<file path="src/rtl/fixed_bcd_decoder_if.sv">
// rtl/fixed_bcd_decoder_if.sv - start/done handshake bundle for the fixed-point BCD decoder
interface fixed_bcd_decoder_if;
    logic               start;
    logic signed [24:0] value;
    logic               busy;
    logic               done;
    logic [27:0]        bcd;
    logic               neg;
    logic               ovf;

    modport master (
        output start,
        output value,
        input  busy,
        input  done,
        input  bcd,
        input  neg,
        input  ovf
    );

    modport slave (
        input  start,
        input  value,
        output busy,
        output done,
        output bcd,
        output neg,
        output ovf
    );
endinterface

</file>
<file path="src/rtl/fixed_bcd_decoder.sv">
// rtl/fixed_bcd_decoder.sv - signed x1000 fixed-point to sign + 7 BCD digits, fixed-latency double dabble
module fixed_bcd_decoder (
    input logic                clk,
    input logic                rst,
    fixed_bcd_decoder_if.slave bus
);
    typedef enum logic [1:0] {
        IDLE  = 2'd0,
        SHIFT = 2'd1,
        DONE  = 2'd2
    } state_t;

    state_t      state;
    logic [4:0]  iter;
    logic [24:0] mag;
    logic [27:0] bcd_sr;
    logic        neg_r;
    logic        ovf_r;

    logic [24:0] value_u;
    logic [24:0] mag_in;
    logic [27:0] bcd_adj;

    // 25-bit negate keeps -16777216 as 16777216 without wrapping.
    always_comb begin
        value_u = bus.value;
        mag_in  = value_u[24] ? (~value_u + 25'd1) : value_u;
    end

    always_comb begin
        bcd_adj = bcd_sr;
        for (int i = 0; i < 7; i++) begin
            if (bcd_sr[i*4 +: 4] >= 4'd5) begin
                bcd_adj[i*4 +: 4] = bcd_sr[i*4 +: 4] + 4'd3;
            end
        end
    end

    always_ff @(posedge clk) begin
        if (rst) begin
            state    <= IDLE;
            iter     <= 5'd0;
            mag      <= 25'd0;
            bcd_sr   <= 28'd0;
            neg_r    <= 1'b0;
            ovf_r    <= 1'b0;
            bus.busy <= 1'b0;
            bus.done <= 1'b0;
            bus.bcd  <= 28'd0;
            bus.neg  <= 1'b0;
            bus.ovf  <= 1'b0;
        end else begin
            case (state)
                IDLE: begin
                    bus.done <= 1'b0;
                    if (bus.start) begin
                        neg_r    <= value_u[24];
                        mag      <= mag_in;
                        ovf_r    <= (mag_in > 25'd9999999);
                        bcd_sr   <= 28'd0;
                        iter     <= 5'd0;
                        bus.busy <= 1'b1;
                        state    <= SHIFT;
                    end
                end
                SHIFT: begin
                    // Bits shifted past the top digit only matter when ovf_r is set.
                    {bcd_sr, mag} <= {bcd_adj[26:0], mag, 1'b0};
                    iter          <= iter + 5'd1;
                    if (iter == 5'd24) begin
                        state <= DONE;
                    end
                end
                DONE: begin
                    bus.bcd  <= ovf_r ? 28'd0 : bcd_sr;
                    bus.neg  <= neg_r;
                    bus.ovf  <= ovf_r;
                    bus.done <= 1'b1;
                    bus.busy <= 1'b0;
                    state    <= IDLE;
                end
                default: begin
                    state    <= IDLE;
                    bus.busy <= 1'b0;
                    bus.done <= 1'b0;
                end
            endcase
        end
    end
endmodule
</file>
<file path="src/flat_wrapper.sv">
// flat-port wrapper written by rule: the top's interface ports become plain ports
module fixed_bcd_decoder_flat 
  (clk, rst, bus_start, bus_value, bus_busy, bus_done, bus_bcd, bus_neg, bus_ovf);
  fixed_bcd_decoder_if bus_i ();
  input logic clk;
  input logic rst;
  input wire logic [$bits(bus_i.start)-1:0] bus_start;
  input wire logic [$bits(bus_i.value)-1:0] bus_value;
  output wire logic [$bits(bus_i.busy)-1:0] bus_busy;
  output wire logic [$bits(bus_i.done)-1:0] bus_done;
  output wire logic [$bits(bus_i.bcd)-1:0] bus_bcd;
  output wire logic [$bits(bus_i.neg)-1:0] bus_neg;
  output wire logic [$bits(bus_i.ovf)-1:0] bus_ovf;
  assign bus_i.start = bus_start;
  assign bus_i.value = bus_value;
  assign bus_busy = bus_i.busy;
  assign bus_done = bus_i.done;
  assign bus_bcd = bus_i.bcd;
  assign bus_neg = bus_i.neg;
  assign bus_ovf = bus_i.ovf;
  fixed_bcd_decoder u_core (.clk(clk), .rst(rst), .bus(bus_i));
endmodule
</file>
<file path="config.mk">
export PLATFORM = ihp-sg13g2
export DESIGN_NAME = fixed_bcd_decoder_flat
export DESIGN_NICKNAME = d
export VERILOG_FILES = /design/src/rtl/fixed_bcd_decoder_if.sv /design/src/rtl/fixed_bcd_decoder.sv /design/src/flat_wrapper.sv
export SDC_FILE = /design/constraint.sdc
export NUM_CORES = 1
export LEC_CHECK = 0
export ABC_CLOCK_PERIOD_IN_PS = 2850
export BUFFER_PORTS_ARGS = -buffer_cell sg13g2_buf_4
export CORE_MARGIN = 25
export CORE_UTILIZATION = 55
export DETAILED_ROUTE_END_ITERATION = 10
export HOLD_SLACK_MARGIN = 0.06
export PLACE_DENSITY_LB_ADDON = 0.1
export SLEW_MARGIN = 20
export SYNTH_ARGS = -nofsm -noshare
export SYNTH_HDL_FRONTEND = slang
export SYNTH_SLANG_ARGS = --single-unit
</file>
<file path="constraint.sdc">
create_clock -name clk -period 2.85 [get_ports clk]
set_clock_uncertainty 0.15 [all_clocks]
set_input_delay 0.1425 -clock clk [delete_from_list [all_inputs] [get_ports clk]]
set_output_delay 0.1425 -clock clk [all_outputs]
set_load 0.05 [all_outputs]
</file>
==> run summary, run 1 <==
Most used cell, CP -> dlygate4sd3_1
Post-Syn Area per Cell -> 15.0 um^2
Largest net degree at the start of global routing -> 17
Total track usage -> 7.61%
Sw Pwr -> 0.475 mW
Sequential-to-total area share from yosys stat -> 47.7%
Flop2flop setup slack -> 0.61 ns
Crit path from -> bus_value[1]
ANT cells -> 0
Non-Filler Instances -> 834
Cells after DPL -> 781
Part of the power in registers -> 65.1%
CP Data Arrival Time -> 2.82 ns
Fin area -> 11900 um^2
GRT overflow -> 0
Layout cell share with drive strength beyond 1 -> 10.2%
Post-synth cell types -> 32
Final worst slack -> 0.0894 ns
Fin Setup TNS -> 0 ns
Clock Tree Buf Depth -> 2
Die Y -> 182 um
Number of port buffers -> 59
Cell class contributing the biggest share of worst-path delay -> buffers and inverters
DP HPWL -> 14300 um
Worst-path maximum fanout -> 6
Final antenna-violating net count -> 0
R2r worst-path depth -> 10
Slew Limit Headroom -> 87.0%
First-pass GRT wire length -> 30300 um
Placed Area -> 11000 um^2
Sw Share -> 16.7%
I/O Pins -> 60
Crit path capture type -> register
Tap cells -> 0
Vias in the first global route -> 4887
Hold WS -> 0.0793 ns
Syn Inst Count -> 644
Crit path to -> u_core.ovf_r
F_max -> 362 MHz
Total Die Area -> 33300 um^2
Clk Latency, worst-skew pair -> 0.34 ns
Synth-to-Final Area Change -> 23.8%
Nets@finish -> 862
Outcome -> complete, but fails checks
Wirelength per Cell -> 22.1 um
Pwr Density -> 237 nW/um^2
Initial antenna violation count -> 0
R2r startpoint -> u_core.state[0]
Tmin final -> 2.76 ns
Clock share of power -> 26.2%
Cell Int Power -> 2.36 mW
Finished Core Util -> 70.7%
Via count -> 4868
Tcrit/Tclk final -> 96.9%
Count of final setup violators -> 0
Row cnt -> 34
DRC Markers -> 0
Yosys reg bits -> 94
Stages on worst setup path -> 13
Drt via density -> 5.84
Crit-path slowest cell -> dlygate4sd3_1
Initial DRC Count -> 298
Fin. max-slew vios -> 0
Maxcap violations -> 0
Worst r2r dst -> u_core.ovf_r
Post-Place Worst Slack -> 0.904 ns
P_leak -> 377 nW
Startpoint types -> input port
Clk sink count -> 94
CTS buffer count -> 17
CP max stage delay -> 0.41 ns
Initial Utilization -> 57.1%
Hold crit path type -> input port to register
Failing checks -> max-fanout violations
VDD IR max -> 4.10 mV
Placer congestion estimate -> 0.506
Buf+Inv Stages, Crit Path -> 6
Synth Flop Type -> dfrbpq_1
Mapped cell area -> 9650 um^2
Clock root buffer -> buf_4
Max-fanout violation count -> 1
Core ar. -> 16900 um^2
H-Tree Depth -> 4
Gate power share -> 8.7%
Critical path type -> input port to register
WL final -> 18400 um
CTS resizes -> 0
First drt pass iteration count -> 5
Cell Chain, Critical Path -> dlygate4sd3_1, buf_4, nor4_2, nand4_1, buf_2, buf_1, o21ai_1, mux2_1, nor4_1, a221oi_1, dlygate4sd3_1, and2_1, dlygate4sd3_1
Die X -> 182 um
Final Power -> 2.84 mW
Final hold vios -> 0
Worst-path clk slew -> 0.03 ns
Tightest Pin Transition -> 0.327 ns
Syn. warnings -> 1
CTS tree -> done
CP Data Required Time -> 2.91 ns
sequential cells by signal (all words and copies together), names as in the netlist:
name / cells
u_core.iter: 5
u_core.mag: 25
u_core.bus.done: 1
u_core.ovf_r: 1
u_core.neg_r: 1
u_core.bus.busy: 1
u_core.bcd_sr: 28
u_core.bus.ovf: 1
u_core.bus.neg: 1
u_core.state: 2
u_core.bus.bcd: 28
final cells by class:
class | count | area [um^2]
fillers | 809 | 4960
tie cells | 94 | 682
inverters | 51 | 278
multi-input cells | 439 | 4270
clock buffers | 17 | 392
clock inverters | 2 | 10.9
repair buffers | 137 | 1710
flip-flops and latches | 94 | 4600
worst register-to-register path, stage delays in order, from the launching register on:
cell and delay (ns):
dfrbpq_1 0.23, buf_1 0.17, inv_1 0.13, and2_1 0.16, nor3_2 0.14, nor2_1 0.07, a21o_1 0.12, a221oi_1 0.09
dlygate4sd3_1 0.41, and2_1 0.09, dlygate4sd3_1 0.36
power by group through the flow:
| stage | Sequential [mW] | Clock, mW | Combinational, mW |
|---|---|---|---|
| final | 1.85 | 0.742 | 0.247 |
| after global routing | 1.85 | 0.808 | 0.276 |
| after CTS | 1.85 | 0.760 | 0.242 |
| after detailed placement | 1.87 | 0 | 0.212 |
| after global placement | 1.86 | 0 | 0.206 |
| after floorplan | 1.86 | 0 | 0.144 |
cell families after synthesis:
group / synth area share [%]
AND/OR/NAND/NOR: 19.6
flip-flops: 47.7
AO/OA/AOI/OAI: 19.5
other: 0.0753
buffers and inverters: 7.90
XOR/XNOR: 4.97
multiplexers: 0.188
metal layers:
layer / global-route usage (%) / vias up / wire length (um)
Metal5: 0 / - / 10
Metal4: 0.147 / 3 / 634
Metal3: 11.2 / 127 / 7670
Metal2: 20.2 / 2168 / 10100
Metal1: - / 2570 / -
cells in the mapped netlist, types with 2 or more instances:
library cell | number | share of area, %
dfrbpq_1 | 94 | 48
xnor2_1 | 20 | 3.0
nand2_1 | 58 | 4.4
buf_4 | 2 | 0.30
nor3_1 | 16 | 1.5
a21oi_1 | 72 | 6.8
nor2_1 | 70 | 5.3
inv_1 | 51 | 2.9
nand3_1 | 28 | 2.6
or2_1 | 10 | 0.94
nor3_2 | 3 | 0.51
and2_1 | 6 | 0.56
o21ai_1 | 54 | 5.1
buf_8 | 2 | 0.49
buf_2 | 5 | 0.47
a221oi_1 | 26 | 3.9
xor2_1 | 13 | 2.0
nor4_2 | 4 | 0.90
a22oi_1 | 31 | 3.5
nand2b_1 | 3 | 0.28
nand4_1 | 8 | 0.90
or3_1 | 5 | 0.66
nor2b_1 | 3 | 0.28
buf_1 | 50 | 3.8
nor4_1 | 3 | 0.34
timing repair:
item                       in CTS  in global routing
setup endpoints to repair       0                  1
setup buffers                   0                  3
hold buffers                   31                  0
hold endpoints to repair       31                  0
cells in the final DEF (no fill, tap or decap), types with 3 or more instances in the layout:
cell / count
a221oi_1: 26
buf_8: 16
nor3_2: 3
tiehi: 94
inv_1: 53
nor4_1: 3
a22oi_1: 31
dlygate4sd3_1: 31
nand2b_1: 3
nand3_1: 28
xor2_1: 13
and2_1: 6
or2_1: 10
buf_1: 46
nor2b_1: 3
or3_1: 5
nor4_2: 4
nor3_1: 16
buf_4: 60
a21oi_1: 72
nand2_1: 58
xnor2_1: 20
nand4_1: 8
nor2_1: 70
dfrbpq_1: 94
o21ai_1: 54
worst min-delay path by stage:
stage / endpoint / from / cells after the start / slack, ns
2_1_floorplan: u_core.mag[0] / bus_value[0] / 2 / 0.11
3_3_place_gp: u_core.mag[17] / u_core.mag[17] / 2 / 0.14
3_5_place_dp: u_core.mag[18] / u_core.mag[18] / 2 / 0.14
4_1_cts: u_core.mag[9] / bus_value[9] / 6 / 0.07
5_1_grt: u_core.mag[9] / bus_value[9] / 6 / 0.11
6_report: u_core.mag[11] / bus_value[11] / 6 / 0.08
No activity file was read; power rests on OpenSTA's default activity.
==> inputs of run 2 (changes only) <==
--- a/config.mk
+++ b/config.mk
@@ -12,6 +12,7 @@
 export DETAILED_ROUTE_END_ITERATION = 10
 export HOLD_SLACK_MARGIN = 0.06
 export PLACE_DENSITY_LB_ADDON = 0.1
+export RECOVER_POWER = 25
 export SLEW_MARGIN = 20
 export SYNTH_ARGS = -nofsm -noshare
 export SYNTH_HDL_FRONTEND = slang
==> run 2 against run 1 <==
Compared with the run above:
- the flow still finishes with violations (max-fanout violations)
- critical path depth unchanged
- largest cell class unchanged
- register-to-register slack about the same
- setup slack better by 0.0024 ns
- fmax is essentially flat
- combinational power is essentially flat
- utilization fell by 1.3 points
- die area unchanged
- worst hold slack about the same
==> run summary, run 2 (synthesis gave the netlist of run 1 again) <==
First drt pass iteration count -> 5
CP Data Required Time -> 2.91 ns
Max-fanout violation count -> 1
VDD IR max -> 4.10 mV
Fin area -> 11700 um^2
Outcome -> complete, but fails checks
Wirelength per Cell -> 22.1 um
Number of port buffers -> 59
Placer congestion estimate -> 0.506
Worst hold start -> bus_value[11]
Final worst slack -> 0.0918 ns
Tap cells -> 0
Total Die Area -> 33300 um^2
CTS tree -> done
WL final -> 18400 um
H-Tree Depth -> 4
Drt via density -> 5.86
Initial Utilization -> 57.1%
Crit path capture type -> register
Final Power -> 2.84 mW
Clk sink count -> 94
Row cnt -> 34
Crit path from -> bus_value[1]
Clock Tree Buf Depth -> 2
Buf+Inv Stages, Crit Path -> 6
Fin. max-slew vios -> 0
Worst-path clk slew -> 0.03 ns
Maxcap violations -> 0
Nets@finish -> 862
CTS buffer count -> 17
Die X -> 182 um
Layout cell share with drive strength beyond 1 -> 6.47%
Cell class contributing the biggest share of worst-path delay -> buffers and inverters
Initial antenna violation count -> 0
Core ar. -> 16900 um^2
DRC Markers -> 0
Count of final setup violators -> 0
Via count -> 4885
Finished Core Util -> 69.3%
Post-Place Worst Slack -> 0.904 ns
Vias in the first global route -> 4887
Critical path type -> input port to register
Largest net degree at the start of global routing -> 17
Tightest Pin Transition -> 0.328 ns
Clk Latency, worst-skew pair -> 0.34 ns
Pwr Density -> 242 nW/um^2
Total track usage -> 7.61%
Placed Area -> 11000 um^2
Tmin final -> 2.76 ns
Worst-path maximum fanout -> 6
GRT overflow -> 0
Synth-to-Final Area Change -> 21.5%
First-pass GRT wire length -> 30300 um
CP Data Arrival Time -> 2.82 ns
DP HPWL -> 14300 um
Startpoint types -> input port
CTS resizes -> 0
Most frequent cells in the layout -> 94 x dfrbpq_1, 94 x tiehi, 77 x buf_1
Register Area -> 4600 um^2
Fillers -> 835
ANT cells -> 0
Slew Limit Headroom -> 86.9%
Failing checks -> max-fanout violations
Clock root buffer -> buf_4
F_max -> 363 MHz
Initial DRC Count -> 319
Cell Chain, Critical Path -> dlygate4sd3_1, buf_4, nor4_2, nand4_1, buf_2, buf_1, o21ai_1, mux2_1, nor4_1, a221oi_1, dlygate4sd3_1, and2_1, dlygate4sd3_1
Hold crit path type -> input port to register
Crit-path slowest cell -> dlygate4sd3_1
R2r startpoint -> u_core.state[0]
CP max stage delay -> 0.41 ns
Multi-input combinational cell area -> 4270 um^2
Final hold vios -> 0
I/O Pins -> 60
Final antenna-violating net count -> 0
Top flop regs -> u_core.bcd_sr: 28 flops, u_core.bus.bcd: 28 flops, u_core.mag: 25 flops
Die Y -> 182 um
Tcrit/Tclk final -> 96.8%
P_leak -> 382 nW
Most used cell, CP -> dlygate4sd3_1
-- run 2: power breakdown --
| group | internal [mW] | switching (mW) |
|---|---|---|
| clock | 0.425 | 0.318 |
| combinational | 0.103 | 0.143 |
| sequential | 1.83 | 0.0149 |
-- run 2: metrics by stage --
stage                     hold slack, ns  TNS, ns  instances
after global routing               0.108  -0.0252        834
after CTS                         0.0722        0        831
final                             0.0789        0        834
after floorplan                    0.107        0        737
after global placement             0.136        0        781
after detailed placement           0.135        0        781
-- run 2: path summary, 6_finish.rpt --
path                                      endpoint  slack (ns)  cells after the start
worst max-delay path                  u_core.ovf_r        0.09                     13
worst min-delay path                u_core.mag[11]        0.08                      6
worst max register to register        u_core.ovf_r        0.60                     10
worst min register to register  u_core.bus.bcd[16]        0.14                      2
-- run 2: final cells by class --
class                      count  share of cell area, %
sequential                    94                   39.3
inverter                      51                   2.37
timing repair buffer         137                   12.6
multi-input combinational    439                   36.4
clock inverter                 2                 0.0929
clock buffer                  17                   3.34
tie                           94                   5.82
-- run 2: tightest hold or removal path: stages --
cell,delay (ns)
buf_4,0.07
inv_1,0.07
xnor2_1,0.09
a221oi_1,0.06
a21oi_1,0.05
nor2_1,0.03
-- run 2: timing repair --
item | in CTS | in global routing
setup endpoints to repair | 0 | 1
hold endpoints to repair | 31 | 0
hold buffers | 31 | 0
setup buffers | 0 | 3
-- run 2: layer usage --
layer   global-route usage (%)  routed length, um  vias up  share of wire, %
Metal4                   0.147                581        0               3.1
Metal1                       -                  -     2572                 -
Metal2                    20.2              10200     2195                55
Metal5                       0                  0        -                 0
Metal3                    11.2               7690      118                42
==> inputs of run 3 (changes only) <==
--- a/config.mk
+++ b/config.mk
@@ -5,7 +5,6 @@
 export SDC_FILE = /design/constraint.sdc
 export NUM_CORES = 1
 export LEC_CHECK = 0
-export ABC_CLOCK_PERIOD_IN_PS = 2850
 export BUFFER_PORTS_ARGS = -buffer_cell sg13g2_buf_4
 export CORE_MARGIN = 25
 export CORE_UTILIZATION = 55
@@ -13,6 +12,7 @@
 export HOLD_SLACK_MARGIN = 0.06
 export PLACE_DENSITY_LB_ADDON = 0.1
 export RECOVER_POWER = 25
+export REMOVE_ABC_BUFFERS = 1
 export SLEW_MARGIN = 20
 export SYNTH_ARGS = -nofsm -noshare
 export SYNTH_HDL_FRONTEND = slang
==> run 3 against run 2 <==
Compared with the run above:
- non-clock buffer count down 8
- critical path depth decreased by 2
- final cell count decreased by 0.96%
- combinational power is 4% lower
- the run still ends with max-fanout violations unresolved
- worst hold slack got worse by 0.0074 ns
- utilization is 0.74 points lower
- via count shrank 0.96%
- sequential share of layout area up 0.42 points
- register-to-register slack improved by 0.57 ns
- global-route usage up 0.091 points
- sequential power hardly changed
==> run summary, run 3 (synthesis gave the netlist of run 1 again) <==
Tightest Pin Transition -> 0.398 ns
Cell Chain, Critical Path -> dlygate4sd3_1, buf_4, nor4_2, nand4_1, buf_1, o21ai_1, mux2_1, nor3_1, nand4_1, dlygate4sd3_1, and2_1
Synth-to-Final Area Change -> 20.2%
Pwr Density -> 244 nW/um^2
Count of final setup violators -> 0
Worst hold start -> bus_value[24]
Wirelength per Cell -> 22.8 um
Cells after DPL -> 784
Slew Limit Headroom -> 84.1%
WL final -> 18800 um
Multi-input combinational cell area -> 4270 um^2
Failing checks -> max-fanout violations
Initial DRC Count -> 306
Crit path from -> bus_value[7]
Maxcap violations -> 0
Fin Setup TNS -> 0 ns
VDD IR max -> 2.04 mV
Core ar. -> 16900 um^2
Top flop regs -> u_core.bcd_sr: 28 flops, u_core.bus.bcd: 28 flops, u_core.mag: 25 flops
First-pass GRT wire length -> 30700 um
H-Tree Depth -> 4
GRT overflow -> 0
Finished Core Util -> 68.6%
Most frequent cells in the layout -> 94 x dfrbpq_1, 94 x tiehi, 77 x buf_1
Max-fanout violation count -> 1
Row cnt -> 34
Critical path type -> input port to register
Via count -> 4838
Tap cells -> 0
Initial antenna violation count -> 0
Fillers -> 871
I/O Pins -> 60
Total Die Area -> 33300 um^2
Placer congestion estimate -> 0.501
Crit path capture type -> register
Nets@finish -> 854
Crit-path slowest cell -> dlygate4sd3_1
Drt via density -> 5.86
Layout cell share with drive strength beyond 1 -> 6.54%
Register Area -> 4600 um^2
ANT cells -> 0
Clock root buffer -> buf_4
DP HPWL -> 14500 um
P_leak -> 384 nW
Final hold vios -> 0
Largest net degree at the start of global routing -> 17
CTS tree -> done
Final antenna-violating net count -> 0
CTS buffer count -> 17
F_max -> 448 MHz
Outcome -> complete, but fails checks
Postcts setup bufs -> 0
Worst-path maximum fanout -> 6
RSZ-0062 raised after global routing -> false
Fin. max-slew vios -> 0
CP max stage delay -> 0.40 ns
Die X -> 182 um
Tmin final -> 2.23 ns
Startpoint types -> input port
Final worst slack -> 0.616 ns
Hold crit path type -> input port to register
Non-Filler Instances -> 826
CP Data Required Time -> 2.92 ns
Tcrit/Tclk final -> 78.4%
CP Data Arrival Time -> 2.31 ns
Clk Latency, worst-skew pair -> 0.33 ns
Post-Place Worst Slack -> 1.03 ns
DRC Markers -> 0
Worst-path clk slew -> 0.04 ns
Post-CTS Hold Buffers -> 23
R2r startpoint -> u_core.state[0]
Number of port buffers -> 59
Initial Utilization -> 57.1%
First drt pass iteration count -> 4
Die Y -> 182 um
CTS resizes -> 0
Total track usage -> 7.70%
Clk sink count -> 94
Vias in the first global route -> 4824
Clock Tree Buf Depth -> 2
run 3: worst paths after layout:
| kind | end | slack [ns] | cells past startpoint |
|---|---|---|---|
| worst min-delay path | u_core.mag[10] | 0.07 | 6 |
| worst max register to register | u_core.bcd_sr[23] | 1.17 | 6 |
| worst max-delay path | u_core.ovf_r | 0.62 | 11 |
| worst min register to register | u_core.bus.bcd[7] | 0.14 | 2 |
run 3: layer usage:
layer	wire length [um]	track usage, %
Metal3	7820	11.2
Metal4	593	0.0536
Metal2	10400	20.6
Metal5	0	0
run 3: report_power, final:
group	internal, mW	switching [mW]	total, mW
Sequential	1.83	0.0149	1.85
Clock	0.425	0.319	0.745
Combinational	0.0944	0.143	0.238
run 3: cell type report:
class	instances	area share [%]
sequential	94	39.7
multi-input combinational	439	36.8
timing repair buffer	129	11.7
tie	94	5.88
clock buffer	17	3.38
inverter	51	2.39
clock inverter	2	0.0939
run 3: critical path: cells and delay by family:
family	cells	cell delay [ns]
muxes	1	0.21
buffers and inverters	4	1.02
AOI/OAI and AO/OA	1	0.17
and+or+nand+nor	5	0.75
run 3: per-stage QoR:
stage	power, mW	cell area (um^2)	hold slack [ns]
CTS	2.84	11800	0.0633
global placement	2.07	11000	0.137
global route	2.92	11600	0.0727
detailed placement	2.08	11000	0.140
finish	2.83	11600	0.0714
floorplan	1.99	9840	0.0452
